$ cat src/rtl/punct_conv_encoder.sv
// Rate-1/2 convolutional encoder with optional 2/3 and 3/4 puncturing and a 2-entry output holding register.
// Puncturing is compiled in only when PCE_PUNCTURE_EN is defined; otherwise every input yields A then B.
module punct_conv_encoder #(
  parameter int           K  = 7,
  parameter logic [K-1:0] G0 = 7'o133,
  parameter logic [K-1:0] G1 = 7'o171
) (
  input  logic       clk,
  input  logic       reset,
  input  logic       start,
  input  logic [1:0] rate_sel,
  input  logic       in_valid,
  input  logic       in_bit,
  output logic       in_ready,
  output logic       out_valid,
  output logic       out_bit,
  input  logic       out_ready,
  output logic       busy
);

  logic [K-2:0] sr_reg;
  logic [1:0]   count_reg;
  logic         head_reg;
  logic         tail_reg;
  logic [K-1:0] window;
  logic         bit_a;
  logic         bit_b;
  logic [1:0]   keep_n;
  logic         keep_first;
  logic         keep_second;
  logic         accept;
  logic         pop;

  // Current bit is the MSB of the window; sr MSB is the most recent past input.
  assign window = {in_bit, sr_reg};
  assign bit_a  = ^(window & G0);
  assign bit_b  = ^(window & G1);

  // A new group may only load once the register will be empty after this cycle.
  assign in_ready  = !start && (count_reg == 2'd0 || (count_reg == 2'd1 && out_ready));
  assign accept    = in_valid && in_ready;
  assign out_valid = (count_reg != 2'd0);
  assign pop       = out_valid && out_ready;
  assign out_bit   = head_reg;
  assign busy      = out_valid;

`ifdef PCE_PUNCTURE_EN
  logic [1:0] rate_reg;
  logic [1:0] phase_reg;
  logic [1:0] phase_last;

  always_comb begin
    phase_last  = 2'd0;
    keep_n      = 2'd2;
    keep_first  = bit_a;
    keep_second = bit_b;
    case (rate_reg)
      2'b01:   phase_last = 2'd1;
      2'b10:   phase_last = 2'd2;
      default: phase_last = 2'd0;
    endcase
    if (phase_reg == 2'd1) begin
      keep_n     = 2'd1;
      keep_first = bit_a;
    end else if (phase_reg == 2'd2) begin
      keep_n     = 2'd1;
      keep_first = bit_b;
    end
  end

  always_ff @(posedge clk) begin
    if (!reset) begin
      rate_reg  <= 2'b00;
      phase_reg <= 2'd0;
    end else if (start) begin
      rate_reg  <= rate_sel;
      phase_reg <= 2'd0;
    end else if (accept) begin
      phase_reg <= (phase_reg == phase_last) ? 2'd0 : phase_reg + 2'd1;
    end
  end
`else
  logic unused_rate_sel;

  assign unused_rate_sel = ^rate_sel;
  assign keep_n          = 2'd2;
  assign keep_first      = bit_a;
  assign keep_second     = bit_b;
`endif

  always_ff @(posedge clk) begin
    if (!reset) begin
      sr_reg    <= '0;
      count_reg <= 2'd0;
      head_reg  <= 1'b0;
      tail_reg  <= 1'b0;
    end else if (start) begin
      sr_reg    <= '0;
      count_reg <= 2'd0;
      head_reg  <= 1'b0;
      tail_reg  <= 1'b0;
    end else if (accept) begin
      // Any pending bit is popped this same cycle, so the new group overwrites the register.
      sr_reg    <= {in_bit, sr_reg[K-2:1]};
      count_reg <= keep_n;
      head_reg  <= keep_first;
      tail_reg  <= keep_second;
    end else if (pop) begin
      count_reg <= count_reg - 2'd1;
      head_reg  <= tail_reg;
    end
  end

endmodule

$ cat config.mk
export PLATFORM = ihp-sg13g2
export DESIGN_NAME = punct_conv_encoder
export DESIGN_NICKNAME = d
export VERILOG_FILES = /design/src/rtl/punct_conv_encoder.sv
export SDC_FILE = /design/constraint.sdc
export NUM_CORES = 1
export LEC_CHECK = 0
export ABC_CLOCK_PERIOD_IN_PS = 1850
export BUFFER_PORTS_ARGS = -buffer_cell sg13g2_buf_2
export CAP_MARGIN = 20
export CORE_AREA = 20 20 83 86
export CTS_CLUSTER_DIAMETER = 150
export DETAILED_ROUTE_END_ITERATION = 10
export DIE_AREA = 0 0 103 106
export PLACE_DENSITY = 0.54
export SYNTH_ARGS = -nofsm -noshare
export SYNTH_HDL_FRONTEND = slang
export SYNTH_SLANG_ARGS = --single-unit
$ cat constraint.sdc
create_clock -name clk -period 1.85 [get_ports clk]
set_input_delay 0.37 -clock clk [delete_from_list [all_inputs] [get_ports clk]]
set_output_delay 0.37 -clock clk [all_outputs]
set_load 0.02 [all_outputs]
$ cat ihp-sg13g2_excerpts/config.mk
# Some lines of ihp-sg13g2/config.mk
# A value set with ?= is a default, which the design's own settings replace.
export DONT_USE_CELLS += \
sg13g2_lgcp_1 \
sg13g2_sighold \
sg13g2_slgcp_1 \
sg13g2_dfrbp_2
export CORE_MARGIN ?= 17.5
export PLACE_DENSITY ?= 0.65
export MIN_ROUTING_LAYER    ?= Metal2
export MAX_ROUTING_LAYER    ?= Metal5
$ cat ihp-sg13g2_excerpts/tech.lef
# Some lines of ihp-sg13g2/lef/sg13g2_tech.lef
LAYER Metal2
  TYPE ROUTING ;
  DIRECTION VERTICAL ;
  PITCH 0.48 ;
  WIDTH 0.20 ;
END Metal2
LAYER Metal3
  TYPE ROUTING ;
  DIRECTION HORIZONTAL ;
  PITCH 0.42 ;
  WIDTH 0.20 ;
END Metal3
LAYER Metal4
  TYPE ROUTING ;
  DIRECTION VERTICAL ;
  PITCH 0.48 ;
  WIDTH 0.20 ;
END Metal4
LAYER Metal5
  TYPE ROUTING ;
  DIRECTION HORIZONTAL ;
  PITCH 0.42 ;
  WIDTH 0.20 ;
END Metal5
# Some lines of ihp-sg13g2/lef/sg13g2_stdcell.lef
SITE CoreSite
  CLASS CORE ;
  SIZE 0.48 BY 3.78 ;
END CoreSite
$ cat ihp-sg13g2_excerpts/setRC.tcl
# Some lines of ihp-sg13g2/setRC.tcl
# kohm/um and pF/um, for estimates until the routed wires are extracted.
set_layer_rc -layer Metal2 -resistance 2.53519E-03 -capacitance 1.69121E-04
set_layer_rc -layer Metal3 -resistance 1.54329E-03 -capacitance 1.82832E-04
set_layer_rc -layer Metal4 -resistance 6.31424E-04 -capacitance 1.66454E-04
set_layer_rc -layer Metal5 -resistance 6.84051E-04 -capacitance 8.57431E-05
set_wire_rc -signal -resistance 2.07259E-03 -capacitance 1.73072E-04
set_wire_rc -clock -resistance 2.48603E-03 -capacitance 1.44812E-04
$ cat ihp-sg13g2_excerpts/cells.lib
/* Excerpt of the cell library that the flow read, with its values unchanged. Cells: for some kinds
   of gate, the type with the most instances after synthesis of the first run. Some cells of the
   worst setup path after synthesis of the first run are included. Delay tables are given for some
   arcs of that path, cut to the rows and columns near its slews and loads. Everything else is left
   out. */
/* ihp-sg13g2/lib/sg13g2_stdcell_typ_1p20V_25C.lib */
library (sg13g2_stdcell_typ_1p20V_25C) {
  delay_model : table_lookup;
  capacitive_load_unit (1,pf);
  leakage_power_unit : "1pW";
  time_unit : "1ns";
  voltage_unit : "1V";
  nom_temperature : 25;
  nom_voltage : 1.2;
  operating_conditions (sg13g2_stdcell_typ_1p20V_25C) {
    process : 1;
    temperature : 25;
    voltage : 1.2;
  }
  lu_table_template (TIMING_DELAY_7x7ds1) {
    variable_1 : input_net_transition;
    variable_2 : total_output_net_capacitance;
  }
  cell (sg13g2_a21oi_1) {
    area : 9.072;
    cell_leakage_power : 114.477;
    pin (Y) {
      direction : "output";
      function : "!((A1*A2)+B1)";
    }
    pin (A1) {
      direction : "input";
      capacitance : 0.00301392;
      rise_capacitance : 0.00298592;
      fall_capacitance : 0.00304192;
    }
    pin (A2) {
      direction : "input";
      capacitance : 0.00304949;
      rise_capacitance : 0.00309582;
      fall_capacitance : 0.00300316;
    }
    pin (B1) {
      direction : "input";
      capacitance : 0.00287829;
      rise_capacitance : 0.0029488;
      fall_capacitance : 0.00280779;
    }
  }
  cell (sg13g2_buf_4) {
    area : 14.5152;
    pin (X) {
      direction : "output";
      function : "A";
      timing () {
        related_pin : "A";
        timing_sense : positive_unate;
        timing_type : combinational;
        cell_fall (TIMING_DELAY_7x7ds1) {
          index_1 ("0.0186, 0.0966");
          index_2 ("0.001, 0.0936, 0.156");
          values ( \
            "0.0624446, 0.126646, 0.162059", \
            "0.0998451, 0.165055, 0.200625" \
          );
        }
      }
    }
    pin (A) {
      direction : "input";
      capacitance : 0.00370215;
      rise_capacitance : 0.0038592;
      fall_capacitance : 0.00354511;
    }
  }
  cell (sg13g2_dfrbpq_1) {
    area : 48.9888;
    cell_leakage_power : 510.516;
    pin (Q) {
      direction : "output";
      function : "IQ";
    }
    pin (CLK) {
      direction : "input";
      capacitance : 0.00276968;
      rise_capacitance : 0.00296935;
      fall_capacitance : 0.00253673;
    }
    pin (D) {
      direction : "input";
      capacitance : 0.00141962;
      rise_capacitance : 0.00140953;
      fall_capacitance : 0.00142972;
    }
    pin (RESET_B) {
      direction : "input";
      capacitance : 0.00508666;
      rise_capacitance : 0.00509659;
      fall_capacitance : 0.00507838;
    }
    ff (IQ,IQN) {
      clear : "RESET_B'";
      clocked_on : "CLK";
      next_state : "D";
    }
  }
  cell (sg13g2_nand2_1) {
    area : 7.2576;
    cell_leakage_power : 81.2456;
    pin (Y) {
      direction : "output";
      function : "!(A*B)";
    }
    pin (A) {
      direction : "input";
      capacitance : 0.00288593;
      rise_capacitance : 0.00292764;
      fall_capacitance : 0.00284422;
    }
    pin (B) {
      direction : "input";
      capacitance : 0.00297812;
      rise_capacitance : 0.00309603;
      fall_capacitance : 0.0028602;
    }
  }
  cell (sg13g2_nand2b_2) {
    area : 14.5152;
    pin (Y) {
      direction : "output";
      function : "!(!A_N*B)";
      timing () {
        related_pin : "A_N";
        timing_sense : positive_unate;
        timing_type : combinational;
        cell_rise (TIMING_DELAY_7x7ds1) {
          index_1 ("0.0186, 0.0966");
          index_2 ("0.001, 0.0468");
          values ( \
            "0.0679004, 0.13623", \
            "0.107314, 0.176272" \
          );
        }
      }
    }
    pin (A_N) {
      direction : "input";
      capacitance : 0.00219968;
      rise_capacitance : 0.00223209;
      fall_capacitance : 0.00216728;
    }
    pin (B) {
      direction : "input";
      capacitance : 0.00561566;
      rise_capacitance : 0.00570838;
      fall_capacitance : 0.00552294;
    }
  }
  cell (sg13g2_nand3_1) {
    area : 9.072;
    pin (Y) {
      direction : "output";
      function : "!(A*B*C)";
      timing () {
        related_pin : "B";
        timing_sense : negative_unate;
        timing_type : combinational;
        cell_rise (TIMING_DELAY_7x7ds1) {
          index_1 ("0.0186, 0.0966");
          index_2 ("0.001, 0.0234, 0.039");
          values ( \
            "0.0295372, 0.0930953, 0.136422", \
            "0.057047, 0.136423, 0.18092" \
          );
        }
        cell_fall (TIMING_DELAY_7x7ds1) {
          index_1 ("0.0186, 0.0966");
          index_2 ("0.001, 0.0234, 0.039");
          values ( \
            "0.0533148, 0.188643, 0.281644", \
            "0.0793009, 0.223065, 0.316535" \
          );
        }
      }
    }
    pin (A) {
      direction : "input";
      capacitance : 0.00287977;
      rise_capacitance : 0.00291574;
      fall_capacitance : 0.0028438;
    }
    pin (B) {
      direction : "input";
      capacitance : 0.00300949;
      rise_capacitance : 0.00311491;
      fall_capacitance : 0.00290407;
    }
    pin (C) {
      direction : "input";
      capacitance : 0.00297917;
      rise_capacitance : 0.00310025;
      fall_capacitance : 0.00285809;
    }
  }
  cell (sg13g2_or4_1) {
    area : 14.5152;
    pin (X) {
      direction : "output";
      function : "(A+B+C+D)";
      timing () {
        related_pin : "C";
        timing_sense : positive_unate;
        timing_type : combinational;
        cell_fall (TIMING_DELAY_7x7ds1) {
          index_1 ("0.0186, 0.0966");
          index_2 ("0.001, 0.0234");
          values ( \
            "0.166238, 0.252877", \
            "0.191865, 0.279143" \
          );
        }
      }
    }
    pin (A) {
      direction : "input";
      capacitance : 0.00258785;
      rise_capacitance : 0.00260102;
      fall_capacitance : 0.00257468;
    }
    pin (B) {
      direction : "input";
      capacitance : 0.00249715;
      rise_capacitance : 0.00253225;
      fall_capacitance : 0.00246206;
    }
    pin (C) {
      direction : "input";
      capacitance : 0.00246439;
      rise_capacitance : 0.00251537;
      fall_capacitance : 0.00241342;
    }
    pin (D) {
      direction : "input";
      capacitance : 0.00238229;
      rise_capacitance : 0.00248657;
      fall_capacitance : 0.00227801;
    }
  }
  cell (sg13g2_xnor2_1) {
    area : 14.5152;
    cell_leakage_power : 194.767;
    pin (Y) {
      direction : "output";
      function : "!(A^B)";
    }
    pin (A) {
      direction : "input";
      capacitance : 0.00562179;
      rise_capacitance : 0.00565498;
      fall_capacitance : 0.0055886;
    }
    pin (B) {
      direction : "input";
      capacitance : 0.00508831;
      rise_capacitance : 0.00510961;
      fall_capacitance : 0.00506701;
    }
  }
}
**After elaboration in Yosys (flattened, before gate mapping)**

Index checks and enable logic that the tools add are counted.

- Flip-flop bits (word level): 10
- Input bits: 8
- Output and inout bits: 4
- Logic and storage cells: 25

- Add/sub/neg operators: 1
- Equality and inequality tests: 1
- Mux-type cells: 4
- Bitwise logic cells: 1
- Reductions and logical operators: 13

Operator list:

| operator | number |
|---|---|
| $reduce_xor A7 Y1 | 2 |
| $logic_and A1 B1 Y1 | 4 |
| $mux W2 | 2 |
| $reduce_bool A2 Y1 | 2 |
| $reduce_or A3 Y1 | 1 |
| $eq A2 B1 Y1 const B | 1 |
| $logic_not A2 Y1 | 1 |
| $mux W1 | 2 |
| $reduce_or A2 Y1 | 1 |
| $sub A2 B1 Y2 const B | 1 |
| $logic_not A1 Y1 | 1 |
| $logic_or A1 B1 Y1 | 1 |
| $not A1 Y1 | 1 |

**Depth between registers and ports, before layout**

Gate-level depths: netlist of the first run.

- Depth in word-level cells: 6
- Gate-level depth with buffers: 5
- Mapped depth without buffers: 4

**Least setup slack after synthesis of the first run**

Ideal clock, no wire load.

- Kind: input port to flip-flop
- Start point: in out_ready
- End point: reg tail_reg
- Library setup time: 0.121 ns
- Arrival: 0.838 ns
- Data required time: 1.729 ns
- Setup slack: 0.890 ns
- Stages on the path: 5
- Path buffers: 1
- Cell sequence: nand2b_2 > nand3_1 > buf_4 > or4_1 > nand3_1

- Cells in the longest elaborated chain, start to end: 4

Ends and longest elaborated chain:

| what | line | source |
|---|---|---|
| start: declaration | 17 | `input logic out_ready,` |
| $logic_and A1 B1 Y1 | 40 | `assign in_ready = !start && (count_reg == 2'd0 \|\| (count_reg == 2'd1 && out_ready));` |
| $logic_or A1 B1 Y1 | 40 |  |
| $logic_and A1 B1 Y1 | 40 |  |
| $logic_and A1 B1 Y1 | 41 | `assign accept = in_valid && in_ready;` |
| end signal: assignment | 107 | `tail_reg <= keep_second;` |
| end: declaration | 24 | `logic tail_reg;` |

No other way between the ends.
A chain may end at the register's enable or synchronous reset.

**Final worst setup path of the first run**

- Start point: in out_ready
- End point: out in_ready

- Cells in the longest elaborated chain, start to end: 3

Ends and longest elaborated chain:

| what | line | source |
|---|---|---|
| $logic_and A1 B1 Y1 | 40 |  |
| $logic_or A1 B1 Y1 | 40 |  |
| $logic_and A1 B1 Y1 | 40 |  |
| end: declaration | 14 | `output logic in_ready,` |

No other way between the ends.

**Use of the excerpt's cells after synthesis of the first run**

Instances and area:

| cell | number | total area (µm²) |
|---|---|---|
| nand2_1 | 13 | 94.3 |
| dfrbpq_1 | 10 | 489.9 |
| a21oi_1 | 8 | 72.6 |
| nand3_1 | 5 | 45.4 |
| xnor2_1 | 3 | 43.5 |
| buf_4 | 2 | 29.0 |
| nand2b_2 | 1 | 14.5 |
| or4_1 | 1 | 14.5 |
| types not in the excerpt (13) | 16 | 161.5 |
| all cells | 59 | 965.3 |

**Slew, load and delay along the worst setup path after synthesis of the first run**

Ideal clock, no wire load.

- Kind: input port to flip-flop
- Arrival at the input port: 0.3700 ns

Arc by arc:

| cell | timing arc | transitions | input transition (ns) | output load (pF) | cell delay (ns) |
|---|---|---|---|---|---|
| nand2b_2 | A_N->Y | rise->rise | 0.0000 | 0.0112 | 0.0737 |
| nand3_1 | B->Y | rise->fall | 0.0400 | 0.0036 | 0.0761 |
| buf_4 | A->X | fall->fall | 0.0563 | 0.0283 | 0.0996 |
| or4_1 | C->X | fall->fall | 0.0373 | 0.0029 | 0.1798 |
| nand3_1 | B->Y | fall->rise | 0.0425 | 0.0014 | 0.0392 |

- Arrival: 0.8384 ns
- Data required time: 1.7286 ns
- Setup slack: 0.8902 ns

==> flow_summary.json, run 1 <==
{
  "rsz0062_at_grt": "false",
  "cp_data_arrival_time_ns": 0.76,
  "die_area_um2": 10920,
  "wirelength_metal2_um": 742,
  "yosysUniqueCellTypes": 21,
  "depth_of_the_worst_register_to_register_path": 5,
  "stdcell_count": 80,
  "cap_viol_max_count": 0,
  "layout-area-overhead-vs-synth_pct": 16.54,
  "antenna_found_initial": 0,
  "h-tree-depth": 1,
  "insertedDiodeCount": 0,
  "globalRoutemetal4Util_pct": 0,
  "cp.required_ns": 1.48,
  "count_of_endpoints_failing_hold_in_the_final_timing_report": 0,
  "finClkSkew_ns": 0.003663,
  "die_h_um": 106,
  "grt_util_metal3_pct": 4.213,
  "critPathKind": "in -> out",
  "min_to": "sr_reg[1]",
  "setup_tns_final_ns": 0,
  "timing.rr.start": "count_reg[1]",
  "worstMarginPinSlew_ns": 0.1676,
  "globalplace.congestion": 0.4839,
  "grt_most_used_layer": "Metal2",
  "grt_first_pass_wirelength_um": 2664,
  "slew_headroom_pct": 93.32,
  "drc_violation_count_after_routing": 0,
  "finalCriticalPeriod_ns": 1.126,
  "wl_metal3_um": 815,
  "metal4_length_um": 30,
  "number_of_global_route_vias_before_repair": 471,
  "status": "finished, final reports clean",
  "min_delay_path_class": "reg -> reg",
  "worst_setup_path_end_kind": "output pin",
  "reg2reg_to": "out_bit",
  "detailed_place_hpwl_um": 1251,
  "crit_path_start": "out_ready",
  "worst-path-max-fanout": 5,
  "insertion_delay_ns": 0.16,
  "nNetsFinal": 90,
  "num_vias": 441,
  "tapcell.inserted": 0,
  "holdBufCountCts": 0,
  "hold_path.startpoint": "sr_reg[2]",
  "final_layout_size_suffix_gt1_share_pct": 17.50,
  "clock_tree_from_tritoncts": "built",
  "power.density_cell_area_nw_per_um2": 358.3,
  "vdd_ir_drop_max_mv": 1.351,
  "report.final.slew_viol_count": 0,
  "synth-seq-area-share_pct": 50.75,
  "floorplan.core_area_um2": 3774,
  "ys_seq_elements": 10,
  "syn_area_um2": 965.3,
  "setup_slack_of_the_most_critical_reg_to_reg_path_ns": 0.88,
  "grt_overflow": 0,
  "placed_cells_incl_taps": 77,
  "cts_inserted_buffers": 3,
  "clock_tree.root_cell": "sg13g2_buf_2",
  "post-route-period-util_pct": 60.87,
  "max-clock-path-buffers": 2,
  "cts_repair_resize_count": 0,
  "drt-wirelength-per-cell_um": 19.84,
  "finalHoldWorstSlack_ns": 0.2983,
  "min_path_cells": 2,
  "critPathLaunchType": "primary input",
  "maxClockFrequency_ghz": 0.8880,
  "largest_register_ffs": 6,
  "netlist_instances": 59,
  "cts_sinks": 10,
  "fanout_violations": 0,
  "syn_area_per_cell_um2": 16.36,
  "pin_count_of_the_biggest_net_entering_global_routing": 9,
  "die_x_um": 103,
  "drt.antenna.violating_nets": 0,
  "groute.layer.metal2.usage_pct": 4.828,
  "total_leakage_power_nw": 164.5,
  "clkTransAtPathRegs_ns": 0.06,
  "detail_route.first_pass.iterations": 4,
  "core.rowCount": 16,
  "drtIter0Drc": 16,
  "vias_per_cell": 5.513,
  "floorplan.initialDensity_pct": 25.58,
  "buffer_ports.inserted": 9,
  "track_usage_pct": 2.244,
  "total_of_endpoints_with_negative_setup_slack_in_the_final_report": 0,
  "cts.repair_timing.setup_buffer_count": 0,
  "io_pins": 12,
  "ys.warnings.count": 1,
  "wirelength_um": 1587
}
==> cells in the mapped netlist <==
master / number / area share, %
sg13g2_nand2b_2: 1 / 1.5
sg13g2_buf_4: 2 / 3.0
sg13g2_o21ai_1: 2 / 1.9
sg13g2_dfrbpq_1: 10 / 51
sg13g2_a21oi_1: 8 / 7.5
sg13g2_inv_1: 1 / 0.56
sg13g2_tiehi: 1 / 0.75
sg13g2_and3_1: 1 / 1.3
sg13g2_nand3_1: 5 / 4.7
sg13g2_buf_1: 1 / 0.75
sg13g2_nand2b_1: 1 / 0.94
sg13g2_nor2_2: 1 / 1.1
sg13g2_xnor2_1: 3 / 4.5
sg13g2_nand2_1: 13 / 9.8
sg13g2_nand3b_1: 3 / 3.9
sg13g2_or4_1: 1 / 1.5
sg13g2_nand4_1: 1 / 1.1
sg13g2_or2_1: 1 / 0.94
sg13g2_and2_1: 1 / 0.94
sg13g2_nor2b_1: 1 / 0.94
sg13g2_and4_1: 1 / 1.5
==> cell type report <==
cell class / instances / area (µm²)
multi-input combinational: 44 / 426.4
inverter: 1 / 5.443
sequential: 10 / 489.9
clock buffer: 3 / 27.22
fill: 269 / 2649
tie: 10 / 72.58
timing repair buffer: 12 / 103.4
==> where the power goes <==
| part | total, mW | internal (mW) | switching [mW] |
|---|---|---|---|
| Sequential | 0.294 | 0.293 | 0.00131 |
| Clock | 0.0797 | 0.0324 | 0.0472 |
| Combinational | 0.0290 | 0.0115 | 0.0174 |
==> cell usage in the layout (no fill, tap or decap), drive strengths merged <==
cell type  synthesis  routed
nand3              5       5
dfrbpq            10      10
or4                1       1
nor2               1       1
nand2             13      13
a21oi              8       8
nand4              1       1
nand2b             2       2
and4               1       1
or2                1       1
inv                1       1
and2               1       1
xnor2              3       3
and3               1       1
nor2b              1       1
nand3b             3       3
tiehi              1      10
o21ai              2       2
buf                3      15
==> logic make-up after synthesis <==
group,after synthesis,share of synthesized area [%]
DFF,10,50.75
xor gates and xnor gates,3,4.511
AOI/OAI and AO/OA,10,9.398
and+or+nand+nor,31,30.26
buffers and inverters,4,4.323
other,1,0.7519
==> per-stage QoR <==
step,area (µm²),utilization (%),worst slack (ns),power (mW)
2_1_floorplan,1031,-,0.8902,0.3189
3_3_place_gp,1098,29.09,0.6613,0.3281
3_5_place_dp,1098,29.09,0.6454,0.3286
4_1_cts,1125,29.81,0.7217,0.4067
5_1_grt,1125,29.81,0.6973,0.4175
6_report,1125,29.81,0.7239,0.4031
==> metal layers <==
layer   share of wire, %  vias to the layer above
Metal2                47                      195
Metal1                 -                      239
Metal4               1.9                        0
Metal3                51                        7
Metal5                 0                        -
==> critical path, stage by stage <==
cell and delay [ns]:
sg13g2_buf_2 0.08, sg13g2_nand2b_2 0.13, sg13g2_and2_1 0.08, sg13g2_buf_2 0.09
==> worst max path at each step <==
stage	to	slack, ns	cells past startpoint
floorplan	tail_reg	0.89	5
global placement	out_bit	0.66	6
detailed placement	out_bit	0.65	6
CTS	in_ready	0.72	4
global route	in_ready	0.70	4
finish	in_ready	0.72	4
Power figures use the tool's default switching activity.
==> inputs of run 2 (changes only) <==
--- a/config.mk
+++ b/config.mk
@@ -5,14 +5,14 @@
 export SDC_FILE = /design/constraint.sdc
 export NUM_CORES = 1
 export LEC_CHECK = 0
-export ABC_CLOCK_PERIOD_IN_PS = 1850
+export ABC_CLOCK_PERIOD_IN_PS = 950
 export BUFFER_PORTS_ARGS = -buffer_cell sg13g2_buf_2
 export CAP_MARGIN = 20
 export CORE_AREA = 20 20 83 86
 export CTS_CLUSTER_DIAMETER = 150
 export DETAILED_ROUTE_END_ITERATION = 10
 export DIE_AREA = 0 0 103 106
-export PLACE_DENSITY = 0.54
+export PLACE_DENSITY = 0.56
 export SYNTH_ARGS = -nofsm -noshare
 export SYNTH_HDL_FRONTEND = slang
 export SYNTH_SLANG_ARGS = --single-unit
==> constraint.sdc (replaced) <==
create_clock -name clk -period 0.95 [get_ports clk]
set_input_delay 0.19 -clock clk [delete_from_list [all_inputs] [get_ports clk]]
set_output_delay 0.19 -clock clk [all_outputs]
set_load 0.02 [all_outputs]
==> flow_summary.json, run 2 (synthesized netlist as in run 1, its figures left out) <==
{
  "cp_data_arrival_time_ns": 0.69,
  "count_of_endpoints_failing_hold_in_the_final_timing_report": 0,
  "cap_viol_max_count": 0,
  "power.density_cell_area_nw_per_um2": 674.6,
  "placed_cell_area_um2": 1138,
  "number_of_global_route_vias_before_repair": 455,
  "h-tree-depth": 1,
  "mostFrequentLayoutCells": "sg13g2_nand2_1 (13), sg13g2_buf_2 (13), sg13g2_tiehi (10)",
  "total_leakage_power_nw": 166.8,
  "detail_route.first_pass.iterations": 4,
  "nNetsFinal": 93,
  "largest_register_ffs": 6,
  "die_area_um2": 10920,
  "metal4_length_um": 45,
  "postLayoutCoreUtil_pct": 30.91,
  "slew_headroom_pct": 92.54,
  "num_vias": 444,
  "clkTransAtPathRegs_ns": 0.06,
  "layout-area-overhead-vs-synth_pct": 20.86,
  "detailed_place_hpwl_um": 1215,
  "wl_metal3_um": 750,
  "cts_inserted_buffers": 3,
  "core.rowCount": 16,
  "grt_overflow": 0,
  "globalplace.congestion": 0.4942,
  "critPathKind": "reg -> out",
  "drc_violation_count_after_routing": 0,
  "power_mw": 0.7871,
  "worstMarginPinSlew_ns": 0.1869,
  "max-clock-path-buffers": 2,
  "crit_path_start": "count_reg[1]",
  "worst_setup_path_end_kind": "output pin",
  "buffer_ports.inserted": 9,
  "insertion_delay_ns": 0.16,
  "wirelength_um": 1567,
  "post-route-period-util_pct": 92.29,
  "finClkSkew_ns": 0.004926,
  "cts_sinks": 10,
  "die_h_um": 106,
  "clock_tree_from_tritoncts": "built",
  "rsz0062_at_grt": "true",
  "fanout_violations": 0,
  "drtIter0Drc": 30,
  "antenna_found_initial": 0,
  "clock_tree.root_cell": "sg13g2_buf_2",
  "total_of_endpoints_with_negative_setup_slack_in_the_final_report": 0,
  "final_layout_size_suffix_gt1_share_pct": 20.48,
  "stdcell_count": 83,
  "status": "finished, final reports clean",
  "cp.required_ns": 0.76,
  "floorplan.initialDensity_pct": 25.58,
  "dp_worst_setup_slack_ns": 0.02399,
  "min_delay_path_class": "in -> reg",
  "tapcell.inserted": 0,
  "final.setup.worst_slack_ns": 0.07329,
  "insertedDiodeCount": 0,
  "io_pins": 12,
  "hold_path.startpoint": "in_bit",
  "critPathLaunchType": "flop",
  "worst-path-max-fanout": 4,
  "finalHoldWorstSlack_ns": 0.2029,
  "die_x_um": 103,
  "final_std_cell_area_no_fill_um2": 1167,
  "drt-wirelength-per-cell_um": 18.88,
  "floorplan.core_area_um2": 3774,
  "report.final.slew_viol_count": 0,
  "setup_tns_final_ns": 0,
  "grt_first_pass_wirelength_um": 2628,
  "wirelength_metal2_um": 771,
  "holdBufCountCts": 0,
  "vias_per_cell": 5.349,
  "maxClockFrequency_ghz": 1.141,
  "pin_count_of_the_biggest_net_entering_global_routing": 9,
  "vdd_ir_drop_max_mv": 4.812,
  "track_usage_pct": 2.235,
  "placed_cells_incl_taps": 80,
  "timing.rr.start": "sr_reg[4]",
  "finalCriticalPeriod_ns": 0.8767,
  "drt.antenna.violating_nets": 0
}
## run 2: cell count changes in the layout (fill, tap and decap cells not counted), sizes merged
cell and change:
buf +3
## run 2: per-layer routing
layer | track usage (%) | vias to the layer above | part of all wire, %
Metal4 | 0 | 0 | 2.9
Metal1 | - | 248 | -
Metal2 | 5.333 | 186 | 49
Metal3 | 3.818 | 10 | 48
Metal5 | 0 | - | 0
## run 2: final timing paths
kind	endpoint	slack [ns]	cells past startpoint
setup / recovery	out_valid	0.07	3
hold / removal	sr_reg[5]	0.20	3
setup reg to reg	out_bit	0.09	4
hold reg to reg	sr_reg[1]	0.30	2
## run 2: power by group
group | internal (mW) | total (mW) | switching [mW]
registers | 0.571 | 0.573 | 0.00200
clock network | 0.0629 | 0.151 | 0.0884
logic | 0.0274 | 0.0621 | 0.0347
## run 2: timing repair
item                                   CTS  global route
setup buffers                            0             0
resized for setup                        0             1
setup endpoints to repair                0             3
endpoints found under the hold margin    0             0
## run 2: layout make-up
type                       instances  area, µm²
sequential                        10      491.7
multi-input combinational         44      426.4
timing repair buffer              15      143.3
inverter                           1      5.443
clock buffer                       3      27.22
tie                               10      72.58
fill                             254       2607
## run 2: critical path, stage by stage, from the launching register on
cell and delay [ns]:
sg13g2_dfrbpq_1 0.20, sg13g2_buf_1 0.10, sg13g2_or2_1 0.13, sg13g2_buf_2 0.10
==> inputs of run 3 (changes only) <==
--- a/config.mk
+++ b/config.mk
@@ -7,11 +7,13 @@
 export LEC_CHECK = 0
 export ABC_CLOCK_PERIOD_IN_PS = 950
 export BUFFER_PORTS_ARGS = -buffer_cell sg13g2_buf_2
-export CAP_MARGIN = 20
+export CAP_MARGIN = 10
 export CORE_AREA = 20 20 83 86
+export CTS_BUF_LIST = sg13g2_buf_8 sg13g2_buf_16
 export CTS_CLUSTER_DIAMETER = 150
 export DETAILED_ROUTE_END_ITERATION = 10
 export DIE_AREA = 0 0 103 106
+export GPL_TIMING_DRIVEN = 0
 export PLACE_DENSITY = 0.56
 export SYNTH_ARGS = -nofsm -noshare
 export SYNTH_HDL_FRONTEND = slang
==> flow_summary.json, run 3 (synthesized netlist as in run 1, its figures left out) <==
{
  "layout.filler_cells": 257,
  "critPathLaunchType": "flop",
  "power.density_cell_area_nw_per_um2": 795.2,
  "io_pins": 12,
  "layout-area-overhead-vs-synth_pct": 27.63,
  "drc_violation_count_after_routing": 0,
  "track_usage_pct": 2.264,
  "count_of_endpoints_failing_hold_in_the_final_timing_report": 0,
  "number_of_global_route_vias_before_repair": 467,
  "maxClockFrequency_ghz": 1.121,
  "finalCriticalPeriod_ns": 0.8917,
  "pin_count_of_the_biggest_net_entering_global_routing": 9,
  "worst_setup_path_end_kind": "flop",
  "clock_tree.root_cell": "sg13g2_buf_8",
  "status": "finished, final reports clean",
  "total_leakage_power_nw": 163.9,
  "drtIter0Drc": 36,
  "min_path_cells": 3,
  "min_delay_path_class": "in -> reg",
  "largest_register_ffs": 6,
  "mostFrequentLayoutCells": "sg13g2_nand2_1 (13), sg13g2_tiehi (10), sg13g2_buf_2 (9)",
  "grt_first_pass_wirelength_um": 2685,
  "vdd_ir_drop_max_mv": 2.759,
  "nNetsFinal": 93,
  "buffer_ports.inserted": 9,
  "post-route-period-util_pct": 93.86,
  "slew_headroom_pct": 93.69,
  "globalplace.congestion": 0.4866,
  "total_of_endpoints_with_negative_setup_slack_in_the_final_report": 0,
  "core.rowCount": 16,
  "clock_tree_from_tritoncts": "built",
  "tapcell.inserted": 0,
  "num_vias": 427,
  "final_common_cell": "sg13g2_nand2_1",
  "insertion_delay_ns": 0.12,
  "max-clock-path-buffers": 2,
  "final.setup.worst_slack_ns": 0.05832,
  "insertedDiodeCount": 0,
  "clkTransAtPathRegs_ns": 0.02,
  "wirelength_um": 1526,
  "vias_per_cell": 5.145,
  "floorplan.initialDensity_pct": 25.58,
  "worst-path-max-fanout": 8,
  "worstMarginPinSlew_ns": 0.1581,
  "report.final.slew_viol_count": 0,
  "fanout_violations": 0,
  "finalHoldWorstSlack_ns": 0.2476,
  "dp_worst_setup_slack_ns": -0.1254,
  "cts_inserted_buffers": 3,
  "detail_route.first_pass.iterations": 4,
  "die_area_um2": 10920,
  "rsz0062_at_grt": "false",
  "die_x_um": 103,
  "critPathKind": "reg -> reg",
  "power_mw": 0.9797,
  "holdBufCountCts": 0,
  "die_h_um": 106,
  "cp.required_ns": 0.95,
  "final_std_cell_area_no_fill_um2": 1232,
  "cp_data_arrival_time_ns": 0.90,
  "floorplan.core_area_um2": 3774,
  "cts_sinks": 10,
  "finClkSkew_ns": 0.001128,
  "h-tree-depth": 1,
  "antenna_found_initial": 0,
  "grt_overflow": 0,
  "final_layout_size_suffix_gt1_share_pct": 24.10,
  "drt.antenna.violating_nets": 0,
  "postLayoutCoreUtil_pct": 32.64,
  "depth_of_the_worst_register_to_register_path": 6,
  "drt-wirelength-per-cell_um": 18.39,
  "cap_viol_max_count": 0,
  "placed_cell_area_um2": 1134
}
-- run 3: cell types whose count changed in the layout (fill, tap and decap cells not counted) --
cell,before,now
sg13g2_buf_2,13,9
sg13g2_buf_4,0,3
sg13g2_buf_8,1,4
sg13g2_buf_1,4,2
sg13g2_dfrbpq_1,9,8
sg13g2_dfrbpq_2,1,2
-- run 3: layout make-up --
class	count	area (µm²)	share of cell area [%]
plain buffers	3	36.29	2.946
clock buffers	3	70.76	5.744
tie cells	10	72.58	5.891
multi-input cells	44	426.4	34.61
repair buffers	12	127.0	10.31
flip-flops and latches	10	493.5	40.06
inverters	1	5.443	0.4418
-- run 3: what timing repair did --
item,4_1_cts,5_1_grt
resized for setup,2,5
endpoints found under the setup margin,5,6
setup buffers,0,0
pin swaps,0,2
-- run 3: final timing paths --
check | slack, ns | end | start
setup / recovery | 0.06 | tail_reg | count_reg[1]
hold / removal | 0.25 | sr_reg[5] | in_bit
setup reg to reg | 0.06 | tail_reg | count_reg[1]
hold reg to reg | 0.29 | sr_reg[1] | sr_reg[2]
-- run 3: layer usage --
metal | part of all wire [%] | vias up | wire length (µm) | global-route usage (%)
Metal4 | 0.66 | 0 | 10 | 0
Metal5 | 0 | - | 0 | 0
Metal2 | 52 | 178 | 790 | 5.793
Metal3 | 48 | 2 | 726 | 3.588
Metal1 | - | 247 | - | -
-- run 3: power by group --
group / switching [mW] / internal (mW) / total [mW]
combinational: 0.0346 / 0.0323 / 0.0670
clock: 0.100 / 0.232 / 0.333
sequential: 0.00253 / 0.578 / 0.580
-- run 3: worst max-delay path: stages (launching register included) --
cell	delay, ns
sg13g2_dfrbpq_2	0.20
sg13g2_nor2_2	0.07
sg13g2_nand3_1	0.09
sg13g2_buf_4	0.09
sg13g2_buf_4	0.09
sg13g2_or4_1	0.19
sg13g2_nand3_1	0.04
-- run 3: per-stage QoR --
stage          instances  setup TNS (ns)
5_1_grt               83               0
2_1_floorplan         68               0
3_3_place_gp          77               0
3_5_place_dp          80         -0.6454
6_report              83               0
4_1_cts               83               0
